===== src/rtl/uart_tx_fifo.sv =====
// -----------------------------------------------------------------------------
// uart_tx_fifo
// Parametrised UART transmitter with a small write FIFO in front of it.
// Frames are sent LSB first: start bit (0), DATA_BITS data bits, an optional
// parity bit, then STOP_BITS stop bits (1). Queued words go out back-to-back,
// the next start bit directly following the previous stop bit.
//
// Optional feature: define UART_TX_PARITY_EN to add the parity bit
// (even parity for PARITY_ODD=0, odd parity for PARITY_ODD=1). Without the
// macro there is no parity state and no parity logic at all.
//
// Ports:
//   clk        in   system clock, rising edge
//   rst_n      in   asynchronous active-low reset (aborts any frame, drops queue)
//   trmt       in   push strobe, tx_data captured when trmt=1 and fifo_full=0
//   tx_data    in   [DATA_BITS-1:0] word to transmit
//   fifo_full  out  FIFO holds FIFO_DEPTH words
//   overrun    out  one-cycle pulse for a push attempted while full (word dropped)
//   tx_done    out  one-cycle pulse during the last clk of a frame's final stop bit
//   tx_idle    out  1 when nothing is queued and no frame is in progress
//   TX         out  serial line, idles high, driven from a register
// -----------------------------------------------------------------------------
module uart_tx_fifo #(
    parameter int DATA_BITS  = 8,
    parameter int BAUD_DIV   = 2604,
    parameter int STOP_BITS  = 1,
    parameter int FIFO_DEPTH = 4,
    parameter int PARITY_ODD = 0
) (
    input  logic                 clk,
    input  logic                 rst_n,
    input  logic                 trmt,
    input  logic [DATA_BITS-1:0] tx_data,
    output logic                 fifo_full,
    output logic                 overrun,
    output logic                 tx_done,
    output logic                 tx_idle,
    output logic                 TX
);

    localparam int PTR_W  = $clog2(FIFO_DEPTH);
    localparam int CNT_W  = PTR_W + 1;
    localparam int BAUD_W = $clog2(BAUD_DIV);
    localparam int BIT_W  = 4;

    localparam logic [BAUD_W-1:0] BAUD_LAST = BAUD_W'(BAUD_DIV - 1);
    localparam logic [BIT_W-1:0]  DATA_LAST = BIT_W'(DATA_BITS - 1);
    localparam logic [BIT_W-1:0]  STOP_LAST = BIT_W'(STOP_BITS - 1);
    localparam logic [CNT_W-1:0]  CNT_FULL  = CNT_W'(FIFO_DEPTH);

`ifdef UART_TX_PARITY_EN
    typedef enum logic [2:0] {
        ST_IDLE   = 3'd0,
        ST_START  = 3'd1,
        ST_DATA   = 3'd2,
        ST_PARITY = 3'd3,
        ST_STOP   = 3'd4
    } state_t;

    // Parity bit for one data word: XOR of the data, inverted for odd parity.
    function automatic logic parity_of(input logic [DATA_BITS-1:0] data);
        logic p;
        p = ^data;
        return (PARITY_ODD != 0) ? ~p : p;
    endfunction
`else
    typedef enum logic [2:0] {
        ST_IDLE  = 3'd0,
        ST_START = 3'd1,
        ST_DATA  = 3'd2,
        ST_STOP  = 3'd4
    } state_t;
`endif

    // FIFO storage and bookkeeping
    logic [DATA_BITS-1:0] mem_r [FIFO_DEPTH];
    logic [PTR_W-1:0]     wr_ptr_r;
    logic [PTR_W-1:0]     rd_ptr_r;
    logic [CNT_W-1:0]     count_r;
    logic [CNT_W-1:0]     count_next_s;
    logic                 fifo_full_r;
    logic                 overrun_r;
    logic                 push_s;
    logic                 pop_s;
    logic                 empty_s;
    logic [DATA_BITS-1:0] head_s;

    // Transmitter state
    state_t               state_r;
    state_t               state_next_s;
    logic [BAUD_W-1:0]    baud_cnt_r;
    logic [BIT_W-1:0]     bit_cnt_r;
    logic [DATA_BITS-1:0] shift_r;
    logic                 bit_tick_s;
    logic                 done_s;
    logic                 tx_r;
    logic                 tx_done_r;
    logic                 tx_idle_r;
`ifdef UART_TX_PARITY_EN
    logic                 parity_r;
`endif

    // A push is accepted only when not full; a pop in the same cycle does not
    // make room for it.
    assign push_s     = trmt & ~fifo_full_r;
    assign empty_s    = (count_r == {CNT_W{1'b0}});
    assign head_s     = mem_r[rd_ptr_r];
    assign bit_tick_s = (baud_cnt_r == BAUD_LAST);

    // Next FIFO occupancy from the push/pop pair.
    always_comb begin
        count_next_s = count_r;
        case ({push_s, pop_s})
            2'b10:   count_next_s = count_r + CNT_W'(1);
            2'b01:   count_next_s = count_r - CNT_W'(1);
            default: count_next_s = count_r;
        endcase
    end

    // FIFO data storage; contents are don't-care until written.
    always_ff @(posedge clk) begin
        if (push_s) begin
            mem_r[wr_ptr_r] <= tx_data;
        end
    end

    // FIFO pointers, occupancy, full flag (from next count) and overrun pulse.
    always_ff @(posedge clk or negedge rst_n) begin
        if (!rst_n) begin
            wr_ptr_r    <= {PTR_W{1'b0}};
            rd_ptr_r    <= {PTR_W{1'b0}};
            count_r     <= {CNT_W{1'b0}};
            fifo_full_r <= 1'b0;
            overrun_r   <= 1'b0;
        end else begin
            if (push_s) begin
                wr_ptr_r <= wr_ptr_r + PTR_W'(1);
            end
            if (pop_s) begin
                rd_ptr_r <= rd_ptr_r + PTR_W'(1);
            end
            count_r     <= count_next_s;
            fifo_full_r <= (count_next_s == CNT_FULL);
            overrun_r   <= trmt & fifo_full_r;
        end
    end

    // FSM state register.
    always_ff @(posedge clk or negedge rst_n) begin
        if (!rst_n) begin
            state_r <= ST_IDLE;
        end else begin
            state_r <= state_next_s;
        end
    end

    // FSM next state, FIFO pop and end-of-frame strobe.
    always_comb begin
        state_next_s = state_r;
        pop_s        = 1'b0;
        done_s       = 1'b0;
        case (state_r)
            ST_IDLE: begin
                if (!empty_s) begin
                    pop_s        = 1'b1;
                    state_next_s = ST_START;
                end else begin
                    state_next_s = ST_IDLE;
                end
            end
            ST_START: begin
                if (bit_tick_s) begin
                    state_next_s = ST_DATA;
                end else begin
                    state_next_s = ST_START;
                end
            end
            ST_DATA: begin
                if (bit_tick_s && (bit_cnt_r == DATA_LAST)) begin
`ifdef UART_TX_PARITY_EN
                    state_next_s = ST_PARITY;
`else
                    state_next_s = ST_STOP;
`endif
                end else begin
                    state_next_s = ST_DATA;
                end
            end
`ifdef UART_TX_PARITY_EN
            ST_PARITY: begin
                if (bit_tick_s) begin
                    state_next_s = ST_STOP;
                end else begin
                    state_next_s = ST_PARITY;
                end
            end
`endif
            ST_STOP: begin
                if (bit_tick_s && (bit_cnt_r == STOP_LAST)) begin
                    done_s = 1'b1;
                    // Chain straight into the next frame when data is waiting.
                    if (!empty_s) begin
                        pop_s        = 1'b1;
                        state_next_s = ST_START;
                    end else begin
                        state_next_s = ST_IDLE;
                    end
                end else begin
                    state_next_s = ST_STOP;
                end
            end
            default: begin
                state_next_s = ST_IDLE;
            end
        endcase
    end

    // Baud counter, bit counter, shift register and parity capture.
    always_ff @(posedge clk or negedge rst_n) begin
        if (!rst_n) begin
            baud_cnt_r <= {BAUD_W{1'b0}};
            bit_cnt_r  <= {BIT_W{1'b0}};
            shift_r    <= {DATA_BITS{1'b0}};
`ifdef UART_TX_PARITY_EN
            parity_r   <= 1'b0;
`endif
        end else begin
            // Exact wrap at BAUD_DIV-1 keeps every bit BAUD_DIV clks long.
            if ((state_r == ST_IDLE) || bit_tick_s) begin
                baud_cnt_r <= {BAUD_W{1'b0}};
            end else begin
                baud_cnt_r <= baud_cnt_r + BAUD_W'(1);
            end

            // Bit counter restarts on every state change.
            if (state_next_s != state_r) begin
                bit_cnt_r <= {BIT_W{1'b0}};
            end else if (bit_tick_s) begin
                bit_cnt_r <= bit_cnt_r + BIT_W'(1);
            end

            if (pop_s) begin
                shift_r  <= head_s;
`ifdef UART_TX_PARITY_EN
                parity_r <= parity_of(head_s);
`endif
            end else if ((state_r == ST_DATA) && bit_tick_s) begin
                shift_r <= shift_r >> 1;
            end
        end
    end

    // Registered line and status outputs. TX follows the state one clk later,
    // which gives the two-edge push-to-start latency and uniform bit widths.
    always_ff @(posedge clk or negedge rst_n) begin
        if (!rst_n) begin
            tx_r      <= 1'b1;
            tx_done_r <= 1'b0;
            tx_idle_r <= 1'b1;
        end else begin
            case (state_r)
                ST_START:  tx_r <= 1'b0;
                ST_DATA:   tx_r <= shift_r[0];
`ifdef UART_TX_PARITY_EN
                ST_PARITY: tx_r <= parity_r;
`endif
                default:   tx_r <= 1'b1;
            endcase
            tx_done_r <= done_s;
            tx_idle_r <= (state_r == ST_IDLE) & empty_s & ~push_s;
        end
    end

    assign fifo_full = fifo_full_r;
    assign overrun   = overrun_r;
    assign tx_done   = tx_done_r;
    assign tx_idle   = tx_idle_r;
    assign TX        = tx_r;

endmodule

===== config.mk =====
export PLATFORM = asap7
export DESIGN_NAME = uart_tx_fifo
export DESIGN_NICKNAME = d
export VERILOG_FILES = /design/src/rtl/uart_tx_fifo.sv
export SDC_FILE = /design/constraint.sdc
export NUM_CORES = 1
export LEC_CHECK = 0
export BUFFER_PORTS_ARGS = -buffer_cell BUFx2_ASAP7_75t_R
export CAP_MARGIN = 20
export CORE_ASPECT_RATIO = 0.9
export CORE_UTILIZATION = 60
export CORNER = TC
export CTS_CLUSTER_SIZE = 24
export DETAILED_ROUTE_END_ITERATION = 8
export GPL_TIMING_DRIVEN = 0
export PLACE_DENSITY = 0.79
export SLEW_MARGIN = 20
export SYNTH_ARGS = -nofsm -noshare
export SYNTH_HDL_FRONTEND = slang
export SYNTH_SLANG_ARGS = --single-unit
export TNS_END_PERCENT = 10

===== constraint.sdc =====
# times in ps, capacitances in fF
create_clock -name clk -period 710 [get_ports clk]
set_input_delay 35.5 -clock clk [delete_from_list [all_inputs] [get_ports clk]]
set_output_delay 35.5 -clock clk [all_outputs]
set_load 10 [all_outputs]

==> results.md, run 1 <==
* IO Count at 16
* Total GRT Usage at 0.08457
* Hold slack at 4.976 ps
* Setup violations, final at 0
* Hold depth at 3
* Share of cells above drive strength 1 at 0.2729
* Area growth syn-to-layout at 14.98%
* FF-to-FF path depth at 6
* Gp weighted congestion at 0.5527
* Final #Nets at 442
* Clk pwr share at 0.220
* GRT overflow at 0
* Prevailing post-synth register cell: DFFASRHQNx1
* Num CTS Buffers at 9
* Antenna fix cells at 0
* # DRC at 0
* RSZ-0062 raised after global routing: false
* Fillers at 425
* YS warnings at 1
* Iteration-0 DRC Markers at 76
* Worst-margin pin slew at 178.7 ps
* Die area at 123.4 sq um
* Internal Dissipation at 0.2582 mW
* Critical Path Slowest Stage Cell: DFFASRHQNx1
* CTS sink cnt at 71
* Peak fanout along the critical path at 6
* Hold/Removal Path Class: input port to flop
* CTS max path bufs at 2
* Final Cycle Share at 0.4750
* Final Util at 0.7150
* Setup Skew at 7.128 ps
* Post-synthesis cell count at 355
* PwrDens at 6730 nW/um^2
* Fmax at 2.965 GHz
* Largest net degree at the start of global routing at 40
* Net load switching power at 0.1267 mW
* Pleak at 45.24 nW
* Fin crit period at 337.2 ps
* Avg Cell Area, Syn at 0.1401 sq um
* Wire per inst at 1.635 um
* Startpoint Class: flop
* Sequential area share after synthesis at 0.4848
* H-tree levels at 3
* Core Area at 80.00 sq um
* Comb pwr share at 0.300
* Crit-path cells: OR5x1 > OR4x1 > OR2x2 > OR3x1 > XNOR2x1 > AND2x2
* CTS root buffer: BUFx2
* Chip height at 10.64 um
* Multi-input logic area at 22.79 sq um
* Vias at 3,380
* Rows at 31
* Worst-path clk slew at 41 ps
* Synth Register Bits at 71
* Max-capacitance violation count at 0
* Die X-Extent at 11.60 um
* Skew-Pair Late Insertion Delay at 67 ps
* Drt pass-1 iters at 2
* Detailed Route WL at 814 um
* DR vias/cell at 6.787
* Fraction of registers with async set/reset at 0.5493
* Resize count post-CTS at 0
* Post-route ant nets at 0
* CP endpoint kind: flop
* Vias in the first global route at 2,989
* Post-route setup TNS at 0 ps
* Register Area at 24.12 sq um
* Fin. Hold Viols at 0
* Starting density of the core at 0.6218
* Mapped Area at 49.75 sq um
* First-pass GRT wire length at 1.335 mm
* Synth cell types at 28
* Flop pwr share at 0.480
* CP Data Arrival Time at 386 ps
* WS Path Type: flop to flop
* Status: finished, final reports clean
* CP peak stage delay at 88 ps
* Fin. max-slew vios at 0
* Post-DP HPWL at 573 um
* I/O Buffers at 15
* Max VDD drop at 0.002101 V
* Setup bufs post-CTS at 0
* Switching Share at 0.3292
* Slew margin rel. at 0.4415
* Required @ worst endpoint at 759 ps
* TritonCTS clock tree: done
## stage by stage
step	instance area [sq um]	total power, mW	instances	setup slack [ps]
3_3_place_gp	54.31	0.3015	470	389.0
5_1_grt	57.20	0.3970	498	368.2
2_1_floorplan	51.41	0.2882	393	401.0
3_5_place_dp	54.31	0.3033	470	386.4
4_1_cts	57.05	0.3846	496	377.2
6_report	57.20	0.3850	498	372.8
## what timing repair did
| item | CTS | global route |
|---|---|---|
| endpoints found under the hold margin | 55 | 3 |
| endpoints found under the setup margin | 0 | 0 |
| hold buffers | 10 | 2 |
## kinds of logic (layout without fill, tap and decap cells)
logic type | count (synthesis) | count (layout) | share of synthesized area
AOI/OAI and AO/OA | 88 | 88 | 0.1846
xor gates and xnor gates | 14 | 14 | 0.04543
buffers and inverters | 54 | 97 | 0.05627
DFF | 71 | 71 | 0.4848
other | 1 | 39 | 0.0008792
and+or+nand+nor | 127 | 127 | 0.2280
## power groups by stage
stage	registers [mW]	clock network, mW	logic, mW
detailed placement	0.190	0	0.114
floorplan	0.186	0	0.102
CTS	0.185	0.0844	0.115
finish	0.185	0.0846	0.115
global placement	0.189	0	0.112
global route	0.187	0.0881	0.122
## cell usage after synthesis, types with 4 or more instances
cell,count,share of area
OA211x2,13,0.030
OR2x2,6,0.011
AND2x2,19,0.033
OAI21x1,9,0.021
AOI21x1,4,0.0094
AND4x1,8,0.016
OA21x2,8,0.016
XNOR2x2,12,0.039
INVx1,39,0.034
OR3x1,4,0.0070
DFFHQNx1,32,0.19
NOR2x1,36,0.063
NAND2x1,20,0.035
DFFASRHQNx1,39,0.30
BUFx2,15,0.022
AND3x1,29,0.051
AO21x1,47,0.083
## cell type report
| class | instances | area share |
|---|---|---|
| multi-input combinational | 229 | 0.3984 |
| inverter | 39 | 0.02982 |
| clock inverter | 4 | 0.01045 |
| sequential | 71 | 0.4216 |
| clock buffer | 12 | 0.02473 |
| tie | 39 | 0.02982 |
| tap | 62 | 0.03161 |
| buffer | 15 | 0.01912 |
| timing repair buffer | 27 | 0.03441 |
## sequential cells by signal (all words and copies together) (netlist names)
signal and count:
TX 1, baud_cnt_r 12, count_r 3, overrun 1, bit_cnt_r 4, shift_r 8, fifo_full 1, mem_r 32
wr_ptr_r 2, tx_done 1, state_r 3, tx_idle 1, rd_ptr_r 2
## cell usage in the layout (no fill, tap or decap), types with 2 or more instances in the layout
| master | n |
|---|---|
| AND2x2 | 19 |
| AND3x1 | 29 |
| AND4x1 | 8 |
| AND5x1 | 2 |
| AO21x1 | 47 |
| AO221x1 | 2 |
| AOI211x1 | 2 |
| AOI21x1 | 4 |
| BUFx2 | 51 |
| DFFASRHQNx1 | 39 |
| DFFHQNx1 | 32 |
| INVx1 | 39 |
| INVx5 | 2 |
| NAND2x1 | 20 |
| NOR2x1 | 36 |
| OA211x2 | 13 |
| OA21x2 | 8 |
| OAI21x1 | 9 |
| OR2x2 | 6 |
| OR3x1 | 4 |
| OR4x1 | 2 |
| TIEHIx1 | 39 |
| XNOR2x2 | 12 |
## final timing paths
| check | startpoint | to | slack (ps) |
|---|---|---|---|
| worst min-delay path | tx_data[5] | mem_r[0][5] | 5 |
| max in group asynchronous | rst_n | TX | 611 |
| worst min register to register | mem_r[3][0] | mem_r[3][0] | 65 |
| worst max-delay path | baud_cnt_r[0] | baud_cnt_r[11] | 373 |
| worst max register to register | baud_cnt_r[0] | baud_cnt_r[11] | 373 |
| min in group asynchronous | rst_n | baud_cnt_r[5] | 9 |
## layer usage
metal  track usage  wire (um)  vias up
M7               0          0        -
M6               0          0        0
M1               -          -     1297
M3          0.1611        390      181
M2          0.2091        337     1883
M5         0.01951         12        0
M4         0.02576         73       19
## worst max-delay path, delay by kind of cell (launching register included)
kind,cells,cell delay [ps]
AND/OR/NAND/NOR,5,216
flip-flops,1,88
XOR/XNOR,1,14
(Power assumes the default switching activity.)
==> run 2, diff against run 1 <==
--- a/config.mk
+++ b/config.mk
@@ -8,12 +8,12 @@
 export BUFFER_PORTS_ARGS = -buffer_cell BUFx2_ASAP7_75t_R
 export CAP_MARGIN = 20
 export CORE_ASPECT_RATIO = 0.9
-export CORE_UTILIZATION = 60
+export CORE_UTILIZATION = 55
 export CORNER = TC
 export CTS_CLUSTER_SIZE = 24
 export DETAILED_ROUTE_END_ITERATION = 8
 export GPL_TIMING_DRIVEN = 0
-export PLACE_DENSITY = 0.79
+export PLACE_DENSITY = 0.76
 export SLEW_MARGIN = 20
 export SYNTH_ARGS = -nofsm -noshare
 export SYNTH_HDL_FRONTEND = slang
==> constraint.sdc (replaced) <==
# times in ps, capacitances in fF
create_clock -name clk -period 290 [get_ports clk]
set_input_delay 14.5 -clock clk [delete_from_list [all_inputs] [get_ports clk]]
set_output_delay 14.5 -clock clk [all_outputs]
set_load 10 [all_outputs]
==> run 2 against run 1 <==
  * The run now ends with setup timing unresolved
  * Critical path depth increased by 1
  * Wire length increased by 9.6%
  * Via count increased by 1.4%
  * Clock skew is 0.85 ps higher
  * Register-to-register slack worse by 380 ps
  * Clock-buffer cell count up 3
  * Setup slack worse by 380 ps
  * Clock power grew 150%
  * Sequential share of layout area fell by 2.8 points
  * Combinational power grew to 2.6 times the previous value
  * Fmax increased by 12%
  * Non-clock buffer count is 38 higher
  * Largest power group unchanged
  * Highest routed layer unchanged
==> results.md, run 2 (synthesis results as in run 1) <==
* Status: finished, violations left
* Failing checks: setup timing
* Fmax at 3.333 GHz
* CTS sink cnt at 71
* Net load switching power at 0.3015 mW
* Num CTS Buffers at 9
* Hold/Removal Path Class: input port to flop
* IO Count at 16
* TritonCTS clock tree: done
* Placed cell count at 474
* Area growth syn-to-layout at 23.04%
* Core Area at 89.01 sq um
* Register Area at 24.12 sq um
* PwrDens at 15,620 nW/um^2
* CTS root buffer: BUFx2
* Starting density of the core at 0.5589
* Iteration-0 DRC Markers at 50
* Most frequent cells in the layout: 69 x BUFx2, 47 x AO21x1, 39 x DFFASRHQNx1, 39 x TIEHIx1, 39 x INVx1
* Setup WS post-layout at -9.994 ps
* Peak fanout along the critical path at 6
* WS Path Type: flop to flop
* Post-DP HPWL at 573.2 um
* Worst-margin pin slew at 162.3 ps
* Share of cells above drive strength 1 at 0.3516
* Vias in the first global route at 3,168
* Max VDD drop at 0.006541 V
* Flop pwr share at 0.471
* Die X-Extent at 12.02 um
* Startpoint Class: flop
* Setup Skew at 7.977 ps
* Drt pass-1 iters at 3
* Post-route ant nets at 0
* Fin. max-slew vios at 0
* CP Data Arrival Time at 350 ps
* # DRC at 0
* CP endpoint kind: flop
* Most common cell after layout, fill and taps aside: BUFx2
* Fin crit period at 300.0 ps
* Gp weighted congestion at 0.5497
* Largest net degree at the start of global routing at 38
* First-pass GRT wire length at 1.434 mm
* Final Cycle Share at 1.034
* Pleak at 51.91 nW
* Rows at 33
* Max-capacitance violation count at 0
* Wire per inst at 1.649 um
* Chip height at 11.02 um
* H-tree levels at 3
* Required @ worst endpoint at 340 ps
* Fin. Hold Viols at 0
* Slew margin rel. at 0.4928
* Detailed Route WL at 892 um
* Clk pwr share at 0.221
* Multi-input logic area at 23.74 sq um
* Max reg flops at 32
* Total chip power at 0.9560 mW
* Fin cells at 541
* Die area at 132.5 sq um
* GRT overflow at 0
* Worst-path clk slew at 35 ps
* Comb pwr share at 0.308
* DR vias/cell at 6.338
* Skew-Pair Late Insertion Delay at 66 ps
* Vias at 3,429
* Setup violations, final at 4
* CTS max path bufs at 2
* Antenna fix cells at 0
* Switching Share at 0.3153
* Final #Nets at 481
* Top flop regs: mem_r (32), baud_cnt_r (12), shift_r (8)
* RSZ-0062 raised after global routing: true
* I/O Buffers at 15
* Internal Dissipation at 0.6545 mW
* Reg with most FFs: mem_r
* Fillers at 497
* Total GRT Usage at 0.08303
run 2: worst paths after layout:
kind,start,end,slack (ps),cells past startpoint
min,tx_data[3],mem_r[3][3],4,4
max reg2reg,bit_cnt_r[0],count_r[1],-10,7
min reg2reg,mem_r[0][1],mem_r[0][1],66,2
min in group asynchronous,rst_n,tx_idle,15,6
max,bit_cnt_r[0],count_r[1],-10,7
max in group asynchronous,rst_n,shift_r[6],193,6
run 2: critical path, stage by stage (launching register included):
cell and delay [ps]:
DFFASRHQNx1 78, AND4x1 37, AND4x1 37, AO31x2 37, BUFx3 24, AOI211x1 15
AO21x1 27, XNOR2x2 29
run 2: power groups by stage:
stage	Clock, mW	Sequential, mW	Combinational, mW
2_1_floorplan	0	0.456	0.249
3_3_place_gp	0	0.462	0.275
3_5_place_dp	0	0.462	0.280
4_1_cts	0.212	0.450	0.292
5_1_grt	0.221	0.456	0.309
6_report	0.211	0.451	0.294
run 2: final cells by class:
type | instances | area share
multi-input combinational | 230 | 0.3878
tie | 39 | 0.02787
clock inverter | 1 | 0.001191
buffer | 15 | 0.01787
tap | 66 | 0.03144
clock buffer | 15 | 0.02930
inverter | 39 | 0.02787
sequential | 71 | 0.3940
timing repair buffer | 65 | 0.08266
run 2: timing repair:
item / CTS / global route
resized for setup: 2 / 10
setup buffers: 13 / 9
hold buffers: 24 / 4
hold endpoints to repair: 71 / 7
pin swaps: 2 / 8
cloned: 0 / 1
setup endpoints to repair: 27 / 31
run 2: stage by stage:
step           worst slack (ps)  setup TNS, ps  cell area, sq um  hold WS, ps    util
2_1_floorplan            -13.44         -15.75             51.41       -12.17       -
4_1_cts                  -9.947         -67.96             59.25        1.846  0.6657
6_report                 -9.994         -20.34             61.21        3.618  0.6876
3_3_place_gp             -25.70         -226.0             54.43        44.18  0.6115
5_1_grt                  -16.09         -58.77             61.21       0.2308  0.6876
3_5_place_dp             -27.15         -308.6             54.43        44.36  0.6115
run 2: routing by layer:
metal	vias up	track usage	wire, um
M7	-	0	0
M6	0	0	0
M5	0	0.02219	16
M4	21	0.02479	80
M3	169	0.1661	438
M2	1862	0.1928	356
M1	1377	-	-
==> run 3, diff against run 2 <==
--- a/config.mk
+++ b/config.mk
@@ -7,13 +7,14 @@
 export LEC_CHECK = 0
 export BUFFER_PORTS_ARGS = -buffer_cell BUFx2_ASAP7_75t_R
 export CAP_MARGIN = 20
-export CORE_ASPECT_RATIO = 0.9
+export CORE_ASPECT_RATIO = 0.75
 export CORE_UTILIZATION = 55
 export CORNER = TC
 export CTS_CLUSTER_SIZE = 24
 export DETAILED_ROUTE_END_ITERATION = 8
 export GPL_TIMING_DRIVEN = 0
-export PLACE_DENSITY = 0.76
+export HOLD_SLACK_MARGIN = 2.0
+export PLACE_DENSITY = 0.77
 export SLEW_MARGIN = 20
 export SYNTH_ARGS = -nofsm -noshare
 export SYNTH_HDL_FRONTEND = slang
==> run 3 against run 2 <==
  * The flow still finishes with violations (setup timing)
  * Combinational power hardly changed
  * Worst hold slack better by 2.6 ps
  * Core utilization is 0.71 points lower
==> results.md, run 3 (synthesis results as in run 1) <==
* Status: finished, violations left
* Failing checks: setup timing
* CP endpoint kind: flop
* IO Count at 16
* Max reg flops at 32
* Net load switching power at 0.3014 mW
* Worst-margin pin slew at 155.9 ps
* Total GRT Usage at 0.08941
* GRT busiest layer: M2
* Post-route ant nets at 0
* Core Area at 88.35 sq um
* Peak fanout along the critical path at 4
* Die area at 132.9 sq um
* Chip height at 10.24 um
* DR vias/cell at 6.804
* CTS max path bufs at 2
* Pleak at 50.36 nW
* Fmax at 3.384 GHz
* Max VDD drop at 0.006860 V
* Max-capacitance violation count at 0
* GR Layer Usage M2 at 0.2129
* I/O Buffers at 15
* Most frequent cells in the layout: 56 x BUFx2, 47 x AO21x1, 39 x DFFASRHQNx1, 39 x TIEHIx1, 39 x INVx1
* PwrDens at 15,570 nW/um^2
* Area growth syn-to-layout at 20.87%
* Setup Skew at 6.279 ps
* Vias in the first global route at 3,213
* Most common cell after layout, fill and taps aside: BUFx2
* Worst-path clk slew at 25 ps
* Skew-Pair Late Insertion Delay at 65 ps
* Antenna fix cells at 0
* Starting density of the core at 0.5630
* Fin. max-slew vios at 0
* Die X-Extent at 12.98 um
* Setup violations, final at 4
* Reg with most FFs: mem_r
* Final Util at 0.6805
* RSZ-0062 raised after global routing: true
* GRT overflow at 0
* CTS root buffer: BUFx4
* Drt pass-1 iters at 2
* Fin crit period at 295.6 ps
* Required @ worst endpoint at 338 ps
* Share of cells above drive strength 1 at 0.3433
* Flop pwr share at 0.486
* TritonCTS clock tree: done
* Clk pwr share at 0.199
* Wire per inst at 1.747 um
* Area post-placement at 54.25 sq um
* Rows at 30
* Detailed Route WL at 919 um
* Switching Share at 0.3219
* Slew margin rel. at 0.5127
* Design area at 60.13 sq um
* M4 usage at 0.03555
* # DRC at 0
* Post-DP HPWL at 611.7 um
* WS Path Type: flop to flop
* Final #Nets at 472
* Setup WS post-layout at -5.551 ps
* M3 usage at 0.1694
* Internal Dissipation at 0.6347 mW
* Fin. Hold Viols at 0
* Startpoint Class: flop
* Vias at 3,579
* Hold/Removal Path Class: input port to flop
* Final Cycle Share at 1.019
* Gp weighted congestion at 0.5520
* CTS sink cnt at 71
* Top flop regs: mem_r (32), baud_cnt_r (12), shift_r (8)
* H-tree levels at 3
* Largest net degree at the start of global routing at 34
* Comb pwr share at 0.316
* Num CTS Buffers at 9
* First-pass GRT wire length at 1.481 mm
* CP Data Arrival Time at 343 ps
* Internal reg-to-reg setup slack at -6 ps
* Iteration-0 DRC Markers at 72
## run 3: cell count changes in the layout (fill, tap and decap cells not counted)
cell	change
AND3x1	-1
AND3x4	+1
BUFx10	-1
BUFx2	-13
BUFx24	-1
BUFx3	-4
BUFx4	+11
BUFx4f	+2
BUFx8	-2
NAND2x1	-1
## run 3: what timing repair did
item                                   4_1_cts  5_1_grt
endpoints found under the hold margin       70        0
setup buffers                               12        6
setup endpoints to repair                   26       15
pin swaps                                    3        8
gates resized for setup                      6        8
hold buffers                                24        0
## run 3: layout make-up
cell class                      count  area (sq um)
Inverter                           39         1.706
Clock buffer                       15         1.502
Tap cell                           60         1.750
Timing Repair Buffer               57         4.418
Fill cell                         445         28.23
Clock inverter                      1       0.07290
Sequential cell                    71         24.12
Multi-Input combinational cell    229         23.77
Tie cell                           39         1.706
Buffer                             15         1.094
## run 3: per-layer routing
metal	share of wire	routed length (um)	up-vias
M2	0.41	375	1996
M7	0	0	-
M5	0.017	16	0
M4	0.097	89	22
M1	-	-	1358
M3	0.48	437	203
M6	0	0	0
## run 3: stage by stage
step | instances | total power [mW] | TNS (ps) | hold slack (ps) | setup WS, ps
finish | 526 | 0.9361 | -15.82 | 6.253 | -5.551
global route | 526 | 0.9666 | -39.55 | 4.069 | -12.97
CTS | 520 | 0.9286 | -26.16 | 7.203 | -9.609
detailed placement | 468 | 0.7436 | -321.2 | 44.41 | -33.38
global placement | 468 | 0.7388 | -254.1 | 43.96 | -27.05
floorplan | 393 | 0.7055 | -15.75 | -12.17 | -13.44
## run 3: path summary, 6_finish.rpt
check,start,endpoint,depth (start not counted)
min in group asynchronous,rst_n,shift_r[1],5
max reg2reg,bit_cnt_r[0],count_r[1],7
max,bit_cnt_r[0],count_r[1],7
max in group asynchronous,rst_n,bit_cnt_r[1],5
min reg2reg,mem_r[3][0],mem_r[3][0],2
min,tx_data[6],mem_r[3][6],4
## run 3: power groups by stage
stage / Combinational (mW) / Clock, mW / Sequential, mW
floorplan: 0.249 / 0 / 0.456
global placement: 0.277 / 0 / 0.462
detailed placement: 0.280 / 0 / 0.464
CTS: 0.288 / 0.187 / 0.454
global route: 0.310 / 0.197 / 0.460
finish: 0.295 / 0.186 / 0.455
## run 3: worst max-delay path, stage by stage, from the launching register on
cell         delay [ps]
DFFASRHQNx1          74
AND4x1               38
AND4x1               38
AO31x2               34
BUFx3                24
AOI211x1             15
AO21x1               27
XNOR2x2              28
